[config.mk]
export PLATFORM = ihp-sg13g2
export DESIGN_NAME = lsu_ctrl
export DESIGN_NICKNAME = d
export VERILOG_FILES = /design/src/rtl/lsu_ctrl.sv
export SDC_FILE = /design/constraint.sdc
export NUM_CORES = 1
export LEC_CHECK = 0
export ABC_CLOCK_PERIOD_IN_PS = 2350
export BUFFER_PORTS_ARGS = -buffer_cell sg13g2_buf_2
export CAP_MARGIN = 0
export CELL_PAD_IN_SITES_DETAIL_PLACEMENT = 0
export CELL_PAD_IN_SITES_GLOBAL_PLACEMENT = 2
export CORE_UTILIZATION = 36
export DETAILED_ROUTE_END_ITERATION = 6
export GPL_ROUTABILITY_DRIVEN = 0
export PLACE_DENSITY = 0.91
export SETUP_SLACK_MARGIN = 0.4
export SLEW_MARGIN = 20
export SYNTH_ARGS = -nofsm -noshare
export SYNTH_HDL_FRONTEND = slang
export SYNTH_SLANG_ARGS = --single-unit
[constraint.sdc]
create_clock -name clk -period 2.35 [get_ports clk]
set_input_delay 0.1175 -clock clk [delete_from_list [all_inputs] [get_ports clk]]
set_output_delay 0.1175 -clock clk [all_outputs]
set_load 0.1 [all_outputs]
[src/rtl/lsu_ctrl.sv]
// Load/store unit: turns RV32I byte/half/word accesses into word-wide memory traffic,
// using read-modify-write for sub-word stores and flagging bad requests without a memory access.
module lsu_ctrl #(
  parameter int unsigned ADDRW = 8
) (
  input  logic        clk,
  input  logic        rst,
  input  logic        i_req_valid,
  output logic        o_req_ready,
  input  logic        i_req_we,
  input  logic [2:0]  i_req_funct3,
  input  logic [31:0] i_req_addr,
  input  logic [31:0] i_req_wdata,
  output logic        o_resp_valid,
  output logic [31:0] o_resp_rdata,
  output logic        o_resp_err,
  output logic        o_mem_we,
  output logic [31:0] o_mem_addr,
  output logic [31:0] o_mem_din,
  input  logic [31:0] i_mem_dout
);

  typedef enum logic [2:0] {
    StIdle,
    StRead,
    StData,
    StWrite,
    StResp
  } state_e;

  state_e      r_state;
  state_e      w_state_d;
  logic        r_we;
  logic [2:0]  r_funct3;
  logic [31:0] r_addr;
  logic [31:0] r_wdata;
  logic [31:0] r_rdata;
  logic        r_err;

  logic        w_accept;
  logic        w_f3_ok;
  logic        w_misaligned;
  logic        w_out_of_range;
  logic        w_req_err;
  logic        w_is_sw;
  logic [7:0]  w_byte;
  logic [15:0] w_half;
  logic [31:0] w_load;
  logic [31:0] w_merged;

  assign o_req_ready = (r_state == StIdle) && !rst;
  assign w_accept    = i_req_valid && o_req_ready;

  always_comb begin
    w_f3_ok = 1'b0;
    case (i_req_funct3)
      3'b000, 3'b001, 3'b010: w_f3_ok = 1'b1;
      3'b100, 3'b101:         w_f3_ok = !i_req_we;
      default:                w_f3_ok = 1'b0;
    endcase
  end

  assign w_misaligned   = ((i_req_funct3[1:0] == 2'b01) && i_req_addr[0]) ||
                          ((i_req_funct3[1:0] == 2'b10) && (i_req_addr[1:0] != 2'b00));
  assign w_out_of_range = (i_req_addr >> ADDRW) != 32'd0;
  assign w_req_err      = !w_f3_ok || w_misaligned || w_out_of_range;
  assign w_is_sw        = i_req_we && (i_req_funct3 == 3'b010);

  // Lane extraction and merge operate on the word returned for the latched address.
  assign w_byte = i_mem_dout[{r_addr[1:0], 3'b000} +: 8];
  assign w_half = i_mem_dout[{r_addr[1], 4'b0000} +: 16];

  always_comb begin
    w_load = i_mem_dout;
    case (r_funct3)
      3'b000:  w_load = {{24{w_byte[7]}}, w_byte};
      3'b001:  w_load = {{16{w_half[15]}}, w_half};
      3'b100:  w_load = {24'd0, w_byte};
      3'b101:  w_load = {16'd0, w_half};
      default: w_load = i_mem_dout;
    endcase
  end

  always_comb begin
    w_merged = i_mem_dout;
    if (r_funct3[1:0] == 2'b00) begin
      w_merged[{r_addr[1:0], 3'b000} +: 8] = r_wdata[7:0];
    end else begin
      w_merged[{r_addr[1], 4'b0000} +: 16] = r_wdata[15:0];
    end
  end

  always_comb begin
    w_state_d = r_state;
    case (r_state)
      StIdle: begin
        if (w_accept) begin
          if (w_req_err)    w_state_d = StResp;
          else if (w_is_sw) w_state_d = StWrite;
          else              w_state_d = StRead;
        end
      end
      StRead:  w_state_d = StData;
      StData:  w_state_d = r_we ? StWrite : StResp;
      StWrite: w_state_d = StResp;
      StResp:  w_state_d = StIdle;
      default: w_state_d = StIdle;
    endcase
    if (rst) w_state_d = StIdle;
  end

  always_ff @(posedge clk) begin
    if (rst) begin
      r_state  <= StIdle;
      r_we     <= 1'b0;
      r_funct3 <= 3'd0;
      r_addr   <= 32'd0;
      r_wdata  <= 32'd0;
      r_rdata  <= 32'd0;
      r_err    <= 1'b0;
    end else begin
      r_state <= w_state_d;
      if (w_accept) begin
        r_we     <= i_req_we;
        r_funct3 <= i_req_funct3;
        r_addr   <= i_req_addr;
        r_wdata  <= i_req_wdata;
        if (w_req_err) begin
          r_rdata <= 32'd0;
          r_err   <= 1'b1;
        end
      end
      if (r_state == StData) begin
        if (r_we) begin
          r_wdata <= w_merged;
        end else begin
          r_rdata <= w_load;
          r_err   <= 1'b0;
        end
      end
      if (r_state == StWrite) begin
        r_rdata <= 32'd0;
        r_err   <= 1'b0;
      end
    end
  end

  // Every output is forced low while rst is high, including a WRITE cycle caught by reset.
  always_comb begin
    o_resp_valid = (r_state == StResp) && !rst;
    o_mem_we     = (r_state == StWrite) && !rst;
    o_mem_addr   = 32'd0;
    o_mem_din    = 32'd0;
    o_resp_rdata = rst ? 32'd0 : r_rdata;
    o_resp_err   = rst ? 1'b0 : r_err;
    if (!rst && ((r_state == StRead) || (r_state == StData) || (r_state == StWrite))) begin
      o_mem_addr = {r_addr[31:2], 2'b00};
    end
    if (o_mem_we) o_mem_din = r_wdata;
  end

endmodule

Word-level counts from Yosys, hierarchy flattened:

Index checks and enable logic that the tools add are counted.

* bitwise gates (word level): 0
* equality and inequality tests: 14
* divide/modulo/power cells: 0
* multiply operators: 0
* shifts and indexed selects: 6
* $add $sub $neg: 2
* muxes and demuxes: 25
* magnitude comparators: 0
* reduce and logical (&&, ||, !) cells: 25

Operators with widths (count)
* $mux 32: 11
* $pmux 32 s4: 1
* $bwmux 32: 2
* $reduce_bool 32->1: 1
* $shift 16x7->32 const A: 1
* $shift 8x7->32 const A: 1
* $shiftx 16x7->32: 1
* $shiftx 32x6->16: 1
* $shiftx 32x6->8: 1
* $shiftx 8x7->32: 1
* $eq 3x3->1 const B: 5
* $neg 5->7: 2
* $pmux 3 s4: 1
* $eq 3x1->1 const B: 3
* $eq 3x2->1 const B: 3
* $logic_not 3->1: 3
* $mux 3: 3
* $logic_and 1x1->1: 8
* $logic_or 1x1->1: 5
* $mux 1: 5
* $reduce_or 2->1: 2
* $logic_not 1->1: 3
* $reduce_or 3->1: 1
* $eq 2x1->1 const B: 1
* 6 further kinds: 6

* RAM bits: 0
* memories: 0
* flip-flop bits (word level): 104
* ROM bits: 0
* output and inout bits: 100
* latch bits: 0

Longest topological paths before layout:

Gate-level depths: netlist of run 1.

* word-level depth: 10
* depth in mapped cells: 9

Worst setup path before layout of run 1:

Ideal clock, no wire load.

* kind: reg-to-reg
* start: register r_state[2]
* end: register r_rdata[7]
* setup slack: 0.535 ns
* data required time: 2.231 ns
* arrival time: 1.696 ns
* clock period less this slack: 1.815 ns
* cell stages (with the launch flop): 9
* path buffers: 4
* path through: dfrbpq_1 buf_2 nor4_2 and2_1 buf_8 a221oi_1 buf_8 buf_16 a21o_1

* cells in the longest elaborated chain, start to end: 6
* elaborated cells on any way between the ends: 9
* classes of those cells: eq/ne (2); mux (3); reduce/logical (4)

Ends and longest elaborated chain
* start: declaration: RTL line 31 `state_e r_state;`
* start signal: assignment: RTL line 114 `r_state <= StIdle;`
* start signal: assignment: RTL line 122 `r_state <= w_state_d;`
* $logic_not 3->1 *: RTL line 51 `assign o_req_ready = (r_state == StIdle) && !rst;`
* $logic_and 1x1->1 *: RTL line 51
* named net o_req_ready: RTL line 9 `output logic o_req_ready,`
* $logic_and 1x1->1 *: RTL line 52 `assign w_accept = i_req_valid && o_req_ready;`
* $mux 32 *: RTL line 123 `if (w_accept) begin`
* $mux 32: RTL line 134 `if (r_we) begin`
* $mux 32 *: RTL line 133 `if (r_state == StData) begin`
* end signal: assignment: RTL line 137 `r_rdata <= w_load;`
* end: declaration: RTL line 37 `logic [31:0] r_rdata;`

The timed path passes the listed nets; every way through them passes the cells marked *.
A chain may end at the register's enable or synchronous reset.

Worst setup path in the final report of run 1:

* start: register r_state[1]
* end: output o_mem_din[4]

* cells in the longest elaborated chain, start to end: 3

Ends and longest elaborated chain
* $eq 3x2->1: RTL line 151 `o_mem_we = (r_state == StWrite) && !rst;`
* $logic_and 1x1->1: RTL line 151
* $mux 32: RTL line 159 `if (o_mem_we) o_mem_din = r_wdata;`
* end: declaration: RTL line 19 `output logic [31:0] o_mem_din,`

No other way between the ends.

==> flow_summary.ini, run 1 <==
[grt]
grt_max_degree = 17
antenna_found_initial = 0
grt_overflow_total = 0
grt_pass1_wl_mm = 45.19
grt_pass1_vias = 6438
track_usage_pct = 8.924

[logic_synthesis]
synth-simple-area-share_pct = 25.28
synth_xor_area_share_pct = 0
netlist_instances = 740
synthMuxAreaShare_pct = 3.386
synth-seq-cells = 104
synth_comb_area_leader = simple AND/OR/NAND/NOR gates
yosysWarningCount = 1
synth.cell_area_um2 = 11310
yosysUniqueCellTypes = 33
synth-compound-area-share_pct = 18.09
ys_seq_area_share_pct = 45.06
syn_area_per_cell_um2 = 15.28

[routing]
routedWlPerCell_um = 27.33
drc = 0
drt-total-wl_mm = 30.26
dr.pass1.iters = 4
viasPerCell = 5.542
vias = 6135
drtIter0Drc = 231
ant_nets = 0
dr_wl_metal3_mm = 13.61
wl_metal4_um = 630
metal2Wirelength_mm = 16.02

[placed_design]
dpl_cell_area_um2 = 13650
dp_hpwl_mm = 24.95
numPlacedInstances = 1048
io_buffers = 200

[outcome]
violations = fanout limit
outcome = finished, violations left

[cells_and_area]
fin_cells = 1107
fin_nets = 1204
syn2layout_area_growth_pct = 32.70
layout_commonest_cell = buf_2
drive_gt1_share_pct = 21.05
final_area_um2 = 15010
fillCellCount = 1896
n_antenna_cell = 0
final_cell_mix = 202 x buf_2, 113 x nand2_1, 104 x dfrbpq_1, 104 x tiehi, 81 x a21oi_1

[timing]
rsz0062_at_grt = no
hold_ws_ns = 0.01641
drv_slew = 0
period_needed_ns = 1.757
worst_slew_pin_slew_ns = 0.4461
finalHoldViolCount = 0
period_share_pct = 74.78
slew-limit-headroom_pct = 82.21
setup_viol = 0
drv_fanout = 1
fmax_ghz = 0.5690
finClkSkew_ns = 0.006310
tns_ns = 0

[clock_tree]
clockBufferDepth = 2
cts_num_sinks = 104
cts_buffers = 17
cts-root-buf = buf_8
clk_latency_ns = 0.30
h-tree-depth = 4
path_clk_slew_ns = 0.03
cts_tree = done

[flow_run]
timing.max_cap.violations = 0

[worst_setup_path]
critPathCapture = o_mem_din[4]
crit_required_ns = 2.23
reg2reg_slack_ns = 0.70
crit_path_start = r_state[1]$_SDFFE_PP0P_
crit_path_end_kind = primary output
worstSetupPathType = flop to primary output
r2r-end = r_addr[1]$_SDFFE_PP0P_
reg2reg_depth = 7
setup.worst_path.start_class = flop
cp_max_fo = 8
crit_arrival_ns = 1.64
r2r-start = r_state[2]$_SDFFE_PP0P_

[die]
die_w_um = 212.2
dieArea_um2 = 45040
start_util_pct = 36.81
fp-row-count = 46
core_area_um2 = 30710
taps = 0
die_h_um = 212.2
io_pins = 203

[pwr]
p_per_area_nw_per_um2 = 296.3
ir_drop_mv = 4.679
leakage_nw = 1055

[worst_hold_path]
worst_hold_path_type = input pin to flop
-- worst min path at each step --
stage                                      start                      end  cells after the start
after floorplan                    i_req_addr[0]   r_addr[0]$_SDFFE_PP0P_                      2
after global placement    r_addr[3]$_SDFFE_PP0P_   r_addr[3]$_SDFFE_PP0P_                      2
after detailed placement  r_addr[6]$_SDFFE_PP0P_   r_addr[6]$_SDFFE_PP0P_                      2
after CTS                         i_req_addr[19]  r_addr[19]$_SDFFE_PP0P_                      3
after global routing              i_req_addr[27]  r_addr[27]$_SDFFE_PP0P_                      3
final                             i_req_addr[27]  r_addr[27]$_SDFFE_PP0P_                      3
-- critical path: stages (launching register included) --
cell,delay (ns)
dfrbpq_1,0.20
buf_1,0.15
inv_1,0.13
nor4_2,0.19
buf_8,0.12
buf_8,0.08
buf_1,0.13
and2_1,0.12
buf_2,0.22
-- registers in the layout, indices dropped and copies added, names as in the netlist --
register  flops
r_funct3      3
r_rdata      32
r_wdata      32
r_we          1
r_state       3
r_addr       32
r_err         1
-- logic make-up after synthesis --
kind of cell           after synthesis
muxes                               20
buffers and inverters               91
and+or+nand+nor                    329
other                                2
AOI/OAI and AO/OA                  194
DFF                                104
-- per-stage QoR --
stage                     util [%]  setup WS [ns]  total power, mW
after floorplan                  -         0.5346            2.746
after global placement       44.45         0.7015            2.861
after detailed placement     44.45         0.6127            2.863
after CTS                    48.84         0.5091            4.480
after global routing         48.85         0.4423            4.595
final                        48.85         0.5926            4.447
-- cell type report --
type | count | area (um2) | share of cell area, %
multi-input combinational | 543 | 5291 | 35.26
clock inverter | 8 | 43.55 | 0.2902
sequential | 104 | 5095 | 33.95
inverter | 15 | 81.65 | 0.5441
timing repair buffer | 314 | 2976 | 19.83
clock buffer | 17 | 749.3 | 4.994
tie | 106 | 769.3 | 5.127
-- report_power, final --
part	internal, mW	total [mW]	switching [mW]
logic	0.168	0.385	0.217
clock network	1.03	1.57	0.539
registers	2.47	2.49	0.0254
total	3.67	4.45	0.780
-- what timing repair did --
action,4_1_cts,5_1_grt
gates resized for setup,0,1
pin swaps,1,0
endpoints found under the setup margin,7,4
setup buffers,2,0
hold buffers,32,0
hold endpoints to repair,32,0
-- per-layer routing --
layer | global-route usage, % | share of wire [%] | vias up
Metal1 | - | - | 3238
Metal5 | 0 | 0 | -
Metal4 | 0.01967 | 2.1 | 0
Metal2 | 21.97 | 53 | 2796
Metal3 | 14.48 | 45 | 101
-- Yosys cell counts (all sizes together) --
cell,count,share of area [%]
nand2b,18,1.4
nor2b,46,3.7
and4,1,0.13
a21oi,82,6.6
nand4,2,0.19
tiehi,1,0.064
a22oi,34,3.3
nor3,6,0.48
a221oi,17,2.2
mux2,19,3.0
inv,15,0.72
nand3,23,1.8
or3,2,0.24
nor4,18,2.4
or2,2,0.16
tielo,1,0.064
nor2,31,2.0
a21o,35,3.9
o21ai,26,2.1
dfrbpq,104,45
mux4,1,0.34
and2,66,5.3
nand2,113,7.3
nand3b,1,0.11
buf,76,7.3
(Power assumes the default switching activity.)
==> run 2: changes to the inputs <==
ABC_AREA = 1   (was default)
ABC_CLOCK_PERIOD_IN_PS = 1800   (was 2350)
CORE_UTILIZATION = 32   (was 36)
PLACE_DENSITY = 0.85   (was 0.91)
clock period = 1.8 ns   (was 2.35 ns; I/O delays follow)
==> flow_summary.ini, run 2 <==
[clock_tree]
h-tree-depth = 4
cts-root-buf = buf_8
cts_buffers = 17
cts_num_sinks = 104
clk_latency_ns = 0.31
path_clk_slew_ns = 0.03
cts_tree = done
clockBufferDepth = 2

[cells_and_area]
fillCellCount = 2136
fin_nets = 1403
layout_commonest_cell = nand2_1
n_antenna_cell = 0
fin_util_pct = 50.57
syn2layout_area_growth_pct = 53.57
fin_cells = 1306
top_regs = r_addr x32, r_rdata x32, r_wdata x32
drive_gt1_share_pct = 27.49
final_cell_mix = 186 x nand2_1, 157 x buf_2, 104 x tiehi

[logic_synthesis]
synth_top_flop_cell = dfrbpq_1
synth-seq-cells = 104
synth_most_common_cell = nand2_1
syn_area_per_cell_um2 = 12.99
yosysWarningCount = 1
synth.cell_area_um2 = 11560
yosys-top-cells-count = 189 x nand2_1, 104 x dfrbpq_1, 101 x nor2_1
post-synth-top-area-cell = dfrbpq_1
synth_top_cell_area_share_pct = 44.07
ys_seq_area_share_pct = 44.07
yosysUniqueCellTypes = 26
netlist_instances = 890
synth_area_leaders = dfrbpq_1 44%, nand2_1 12%, o21ai_1 6.6%, nor2_1 6.3%, a21oi_1 6.1%

[worst_setup_path]
crit_path_end_kind = primary output
cp_max_fo = 8
setup.worst_path.start_class = flop
worstSetupPathType = flop to primary output
crit_required_ns = 1.71
cpMaxStageDelayCell = buf_2
slowest_delay_ns = 0.22
path_common_cell = nor2_2
crit_arrival_ns = 1.25
critical_path.top_delay_family = buffers and inverters
path_buf_inv = 4
crit_chain = inv_4 -> nor2_2 -> nand2_2 -> nor2_2 -> inv_4 -> buf_4 -> nor2_2 -> buf_2

[timing]
setup_viol = 0
rsz0062_at_grt = yes
hold_ws_ns = 0.01068
drv_slew = 0
drv_fanout = 1
finalHoldViolCount = 0
worst_slew_pin_slew_ns = 0.3471
period_needed_ns = 1.341
tns_ns = 0
period_share_pct = 74.50
finClkSkew_ns = 0.01469
slew-limit-headroom_pct = 86.16
fmax_ghz = 0.7457

[worst_hold_path]
worst_hold_path_type = input pin to flop

[pwr]
p_per_area_nw_per_um2 = 339.1
leakage_nw = 1219
ir_drop_mv = 43.37
power_mw = 6.022

[routing]
dr.pass1.iters = 4
ant_nets = 0
vias = 6751
routedWlPerCell_um = 26.12
drt-total-wl_mm = 34.12
drtIter0Drc = 289
drc = 0
viasPerCell = 5.169

[die]
taps = 0
dieArea_um2 = 50670
core_area_um2 = 35120
start_util_pct = 32.93
fp-row-count = 49
die_h_um = 225.1
io_pins = 203
die_w_um = 225.1

[grt]
track_usage_pct = 8.796
grt_pass1_wl_mm = 49.99
antenna_found_initial = 0
grt_pass1_vias = 7133
grt_max_degree = 17
grt_overflow_total = 0

[placed_design]
numPlacedInstances = 1214
io_buffers = 200
dp_hpwl_mm = 28.18

[outcome]
outcome = finished, violations left
violations = fanout limit

[flow_run]
timing.max_cap.violations = 0
run 2: report_power, final:
part / internal (mW) / total (mW) / switching (mW)
clock: 1.35 / 2.05 / 0.704
combinational: 0.281 / 0.686 / 0.405
sequential: 3.25 / 3.28 / 0.0358
total: 4.88 / 6.02 / 1.14
run 2: per-stage QoR:
stage	cell area, um2	setup WS [ns]
final	17760	0.4590
after global routing	17760	0.3434
after CTS	17060	0.3927
after detailed placement	15380	0.3496
after global placement	15380	0.3907
after floorplan	12500	0.4036
run 2: worst register-to-register path, stage delays in order (launching register included):
cell      delay [ns]
dfrbpq_1        0.22
inv_2           0.06
nand2_2         0.06
nor2_2          0.05
nand2_2         0.07
buf_4           0.13
nand2_1         0.20
buf_2           0.18
inv_1           0.07
nand2_1         0.06
a21oi_1         0.07
run 2: path summary, 6_finish.rpt:
check / cells after the start / endpoint / start / slack, ns
worst min-delay path: 3 / r_addr[3]$_SDFFE_PP0P_ / i_req_addr[3] / 0.01
worst max-delay path: 8 / o_mem_din[6] / r_state[0]$_SDFFE_PP0P_ / 0.46
worst max register to register: 10 / r_wdata[23]$_SDFF_PP0_ / r_state[2]$_SDFFE_PP0P_ / 0.52
worst min register to register: 2 / r_rdata[28]$_SDFF_PP0_ / r_rdata[28]$_SDFF_PP0_ / 0.28
run 2: layout make-up:
type                            count  area (um2)  area share [%]
Clock buffer                       17       749.3           4.220
Clock inverter                      8       43.55          0.2452
Inverter                           88       508.0           2.861
Multi-Input combinational cell    636        5639           31.76
Sequential cell                   104        5098           28.71
Tie cell                          106       769.3           4.332
Timing Repair Buffer              347        4950           27.87
run 2: metal layers:
layer / up-vias / track usage (%) / routed length, um
Metal5: - / 0 / 0
Metal4: 0 / 0.05179 / 652
Metal3: 109 / 14.37 / 15190
Metal2: 2991 / 21.48 / 18280
Metal1: 3651 / - / -
run 2: timing repair:
action                                 CTS  global route
setup buffers                            3            17
endpoints found under the hold margin   41             4
hold buffers                            43             4
cloned                                   0             0
resized for setup                       33            87
setup endpoints to repair               68           124
pin swaps                                2             8
run 2: kinds of logic (layout without fill, tap and decap cells):
kind of cell           Yosys count  in the layout  synth area share (%)
AO/OA/AOI/OAI                  196            196                 15.93
buffers and inverters          148            460                 9.259
other                            2            106                0.1255
AND/OR/NAND/NOR                440            440                 30.62
flip-flops                     104            104                 44.07
==> run 3: changes to the inputs <==
ABC_CLOCK_PERIOD_IN_PS = 1200   (was 1800)
CORE_UTILIZATION = 29   (was 32)
PLACE_DENSITY = 0.82   (was 0.85)
clock period = 1.2 ns   (was 1.8 ns; I/O delays follow)
==> flow_summary.ini, run 3 (synthesis gave the netlist of run 2 again) <==
[routing]
dr.pass1.iters = 5
routedWlPerCell_um = 24.85
drtIter0Drc = 399
metal2Wirelength_mm = 19.61
viasPerCell = 5.049
drt-total-wl_mm = 35.83
ant_nets = 0
drc = 0
vias = 7280
dr_wl_metal3_mm = 15.37
wl_metal4_um = 861

[cells_and_area]
final_cell_mix = 162 x nand2_1, 126 x buf_1, 113 x buf_2
top_regs = r_addr x32, r_rdata x32, r_wdata x32
n_antenna_cell = 0
fin_nets = 1532
layout_commonest_cell = nand2_1
fin_cells = 1442
final_area_um2 = 22080
fin_util_pct = 56.39
syn2layout_area_growth_pct = 90.95
drive_gt1_share_pct = 36.82

[pwr]
p_clk_share_pct = 33.4
p_switching_mw = 1.840
swShare_pct = 19.34
leakage_nw = 1324
seqPwrFrac_pct = 51.8
power.internal_mw = 7.675
combPwrFrac_pct = 14.8
ir_drop_mv = 36.96
power_mw = 9.517
p_per_area_nw_per_um2 = 431.0

[timing]
worst_slew_pin_slew_ns = 0.3930
tns_ns = -5.709
setup_viol = 144
drv_fanout = 1
rsz0062_at_grt = yes
worst_slack_ns = -0.1019
drv_slew = 0
finalHoldViolCount = 0
slew-limit-headroom_pct = 84.33
finClkSkew_ns = 0.02042
period_share_pct = 108.5
fmax_ghz = 0.7681
period_needed_ns = 1.302

[flow_run]
timing.max_cap.violations = 0

[clock_tree]
path_clk_slew_ns = 0.03
cts-root-buf = buf_8
clockBufferDepth = 2
cts_tree = done
cts_num_sinks = 104
cts_buffers = 17
h-tree-depth = 4
clk_latency_ns = 0.31

[placed_design]
io_buffers = 200
dp_hpwl_mm = 28.55
dpl_cell_area_um2 = 17130
numPlacedInstances = 1242

[grt]
grt_pass1_wl_mm = 53.21
grt_overflow_total = 0
grt_pass1_vias = 7531
antenna_found_initial = 0
track_usage_pct = 8.577
grt_max_degree = 17

[worst_setup_path]
cp_max_fo = 6
setup.worst_path.start_class = flop
crit_arrival_ns = 1.50
crit_path_end_kind = flop
worstSetupPathType = flop to flop
crit_required_ns = 1.40

[outcome]
outcome = finished, violations left
violations = fanout limit, setup timing

[worst_hold_path]
worst_hold_path_type = input pin to flop

[die]
io_pins = 203
die_w_um = 234.7
dieArea_um2 = 55070
taps = 0
core_area_um2 = 39150
start_util_pct = 29.53
fp-row-count = 52
die_h_um = 234.7
-- run 3: cell count changes in the layout (fill, tap and decap cells not counted), sizes merged --
cell / before / now
dlygate4sd3: 47 / 69
buf: 317 / 431
-- run 3: final timing paths --
check / startpoint / to / cells past startpoint / slack [ns]
max: r_state[0]$_SDFFE_PP0P_ / r_rdata[5]$_SDFF_PP0_ / 14 / -0.10
max reg2reg: r_state[0]$_SDFFE_PP0P_ / r_rdata[5]$_SDFF_PP0_ / 14 / -0.10
min reg2reg: r_wdata[20]$_SDFF_PP0_ / r_wdata[20]$_SDFF_PP0_ / 2 / 0.29
min: i_req_wdata[13] / r_wdata[13]$_SDFFE_PP0P_ / 5 / 0.02
-- run 3: layer usage --
metal	share of wire, %	vias to the layer above	GRT usage (%)
Metal5	0	-	0
Metal4	2.4	0	0.03164
Metal3	43	139	13.47
Metal2	55	3216	21.62
Metal1	-	3925	-
-- run 3: repair_timing --
action / CTS / global route
hold buffers: 65 / 4
pin swaps: 56 / 30
endpoints found under the setup margin: 202 / 202
endpoints found under the hold margin: 58 / 3
cloned: 0 / 0
resized for setup: 280 / 18
setup buffers: 73 / 26
-- run 3: power groups by stage --
stage	registers (mW)	logic [mW]	clock network (mW)
final	4.93	1.41	3.18
after global routing	4.93	1.53	3.39
after CTS	4.93	1.36	3.25
after detailed placement	4.96	0.969	0
after global placement	4.96	0.968	0
after floorplan	4.94	0.617	0
-- run 3: final cells by class --
type	instances	area, um2
clock buffers	24	800.2
fillers	2107	17080
multi-input cells	636	5998
tie cells	106	769.3
repair buffers	476	8773
clock inverters	8	43.55
flip-flops and latches	104	5131
inverters	88	564.3
-- run 3: metrics by stage --
step	worst slack, ns	hold WS, ns
after floorplan	-0.1683	0.1716
after detailed placement	0.01654	0.2597
after CTS	-0.07214	0.0002889
final	-0.1019	0.02037
after global placement	0.03960	0.2575
after global routing	-0.1566	0.0007149
-- run 3: worst max-delay path, cell delays in order, from the launching register on --
cell	delay [ns]
dfrbpq_2	0.19
buf_4	0.08
nor2_2	0.06
buf_2	0.08
nand2_2	0.05
nor2_2	0.07
nand2_2	0.13
buf_8	0.12
inv_16	0.04
a21oi_2	0.06
buf_8	0.10
buf_4	0.08
buf_8	0.07
nand2_2	0.03
nand2_1	0.04
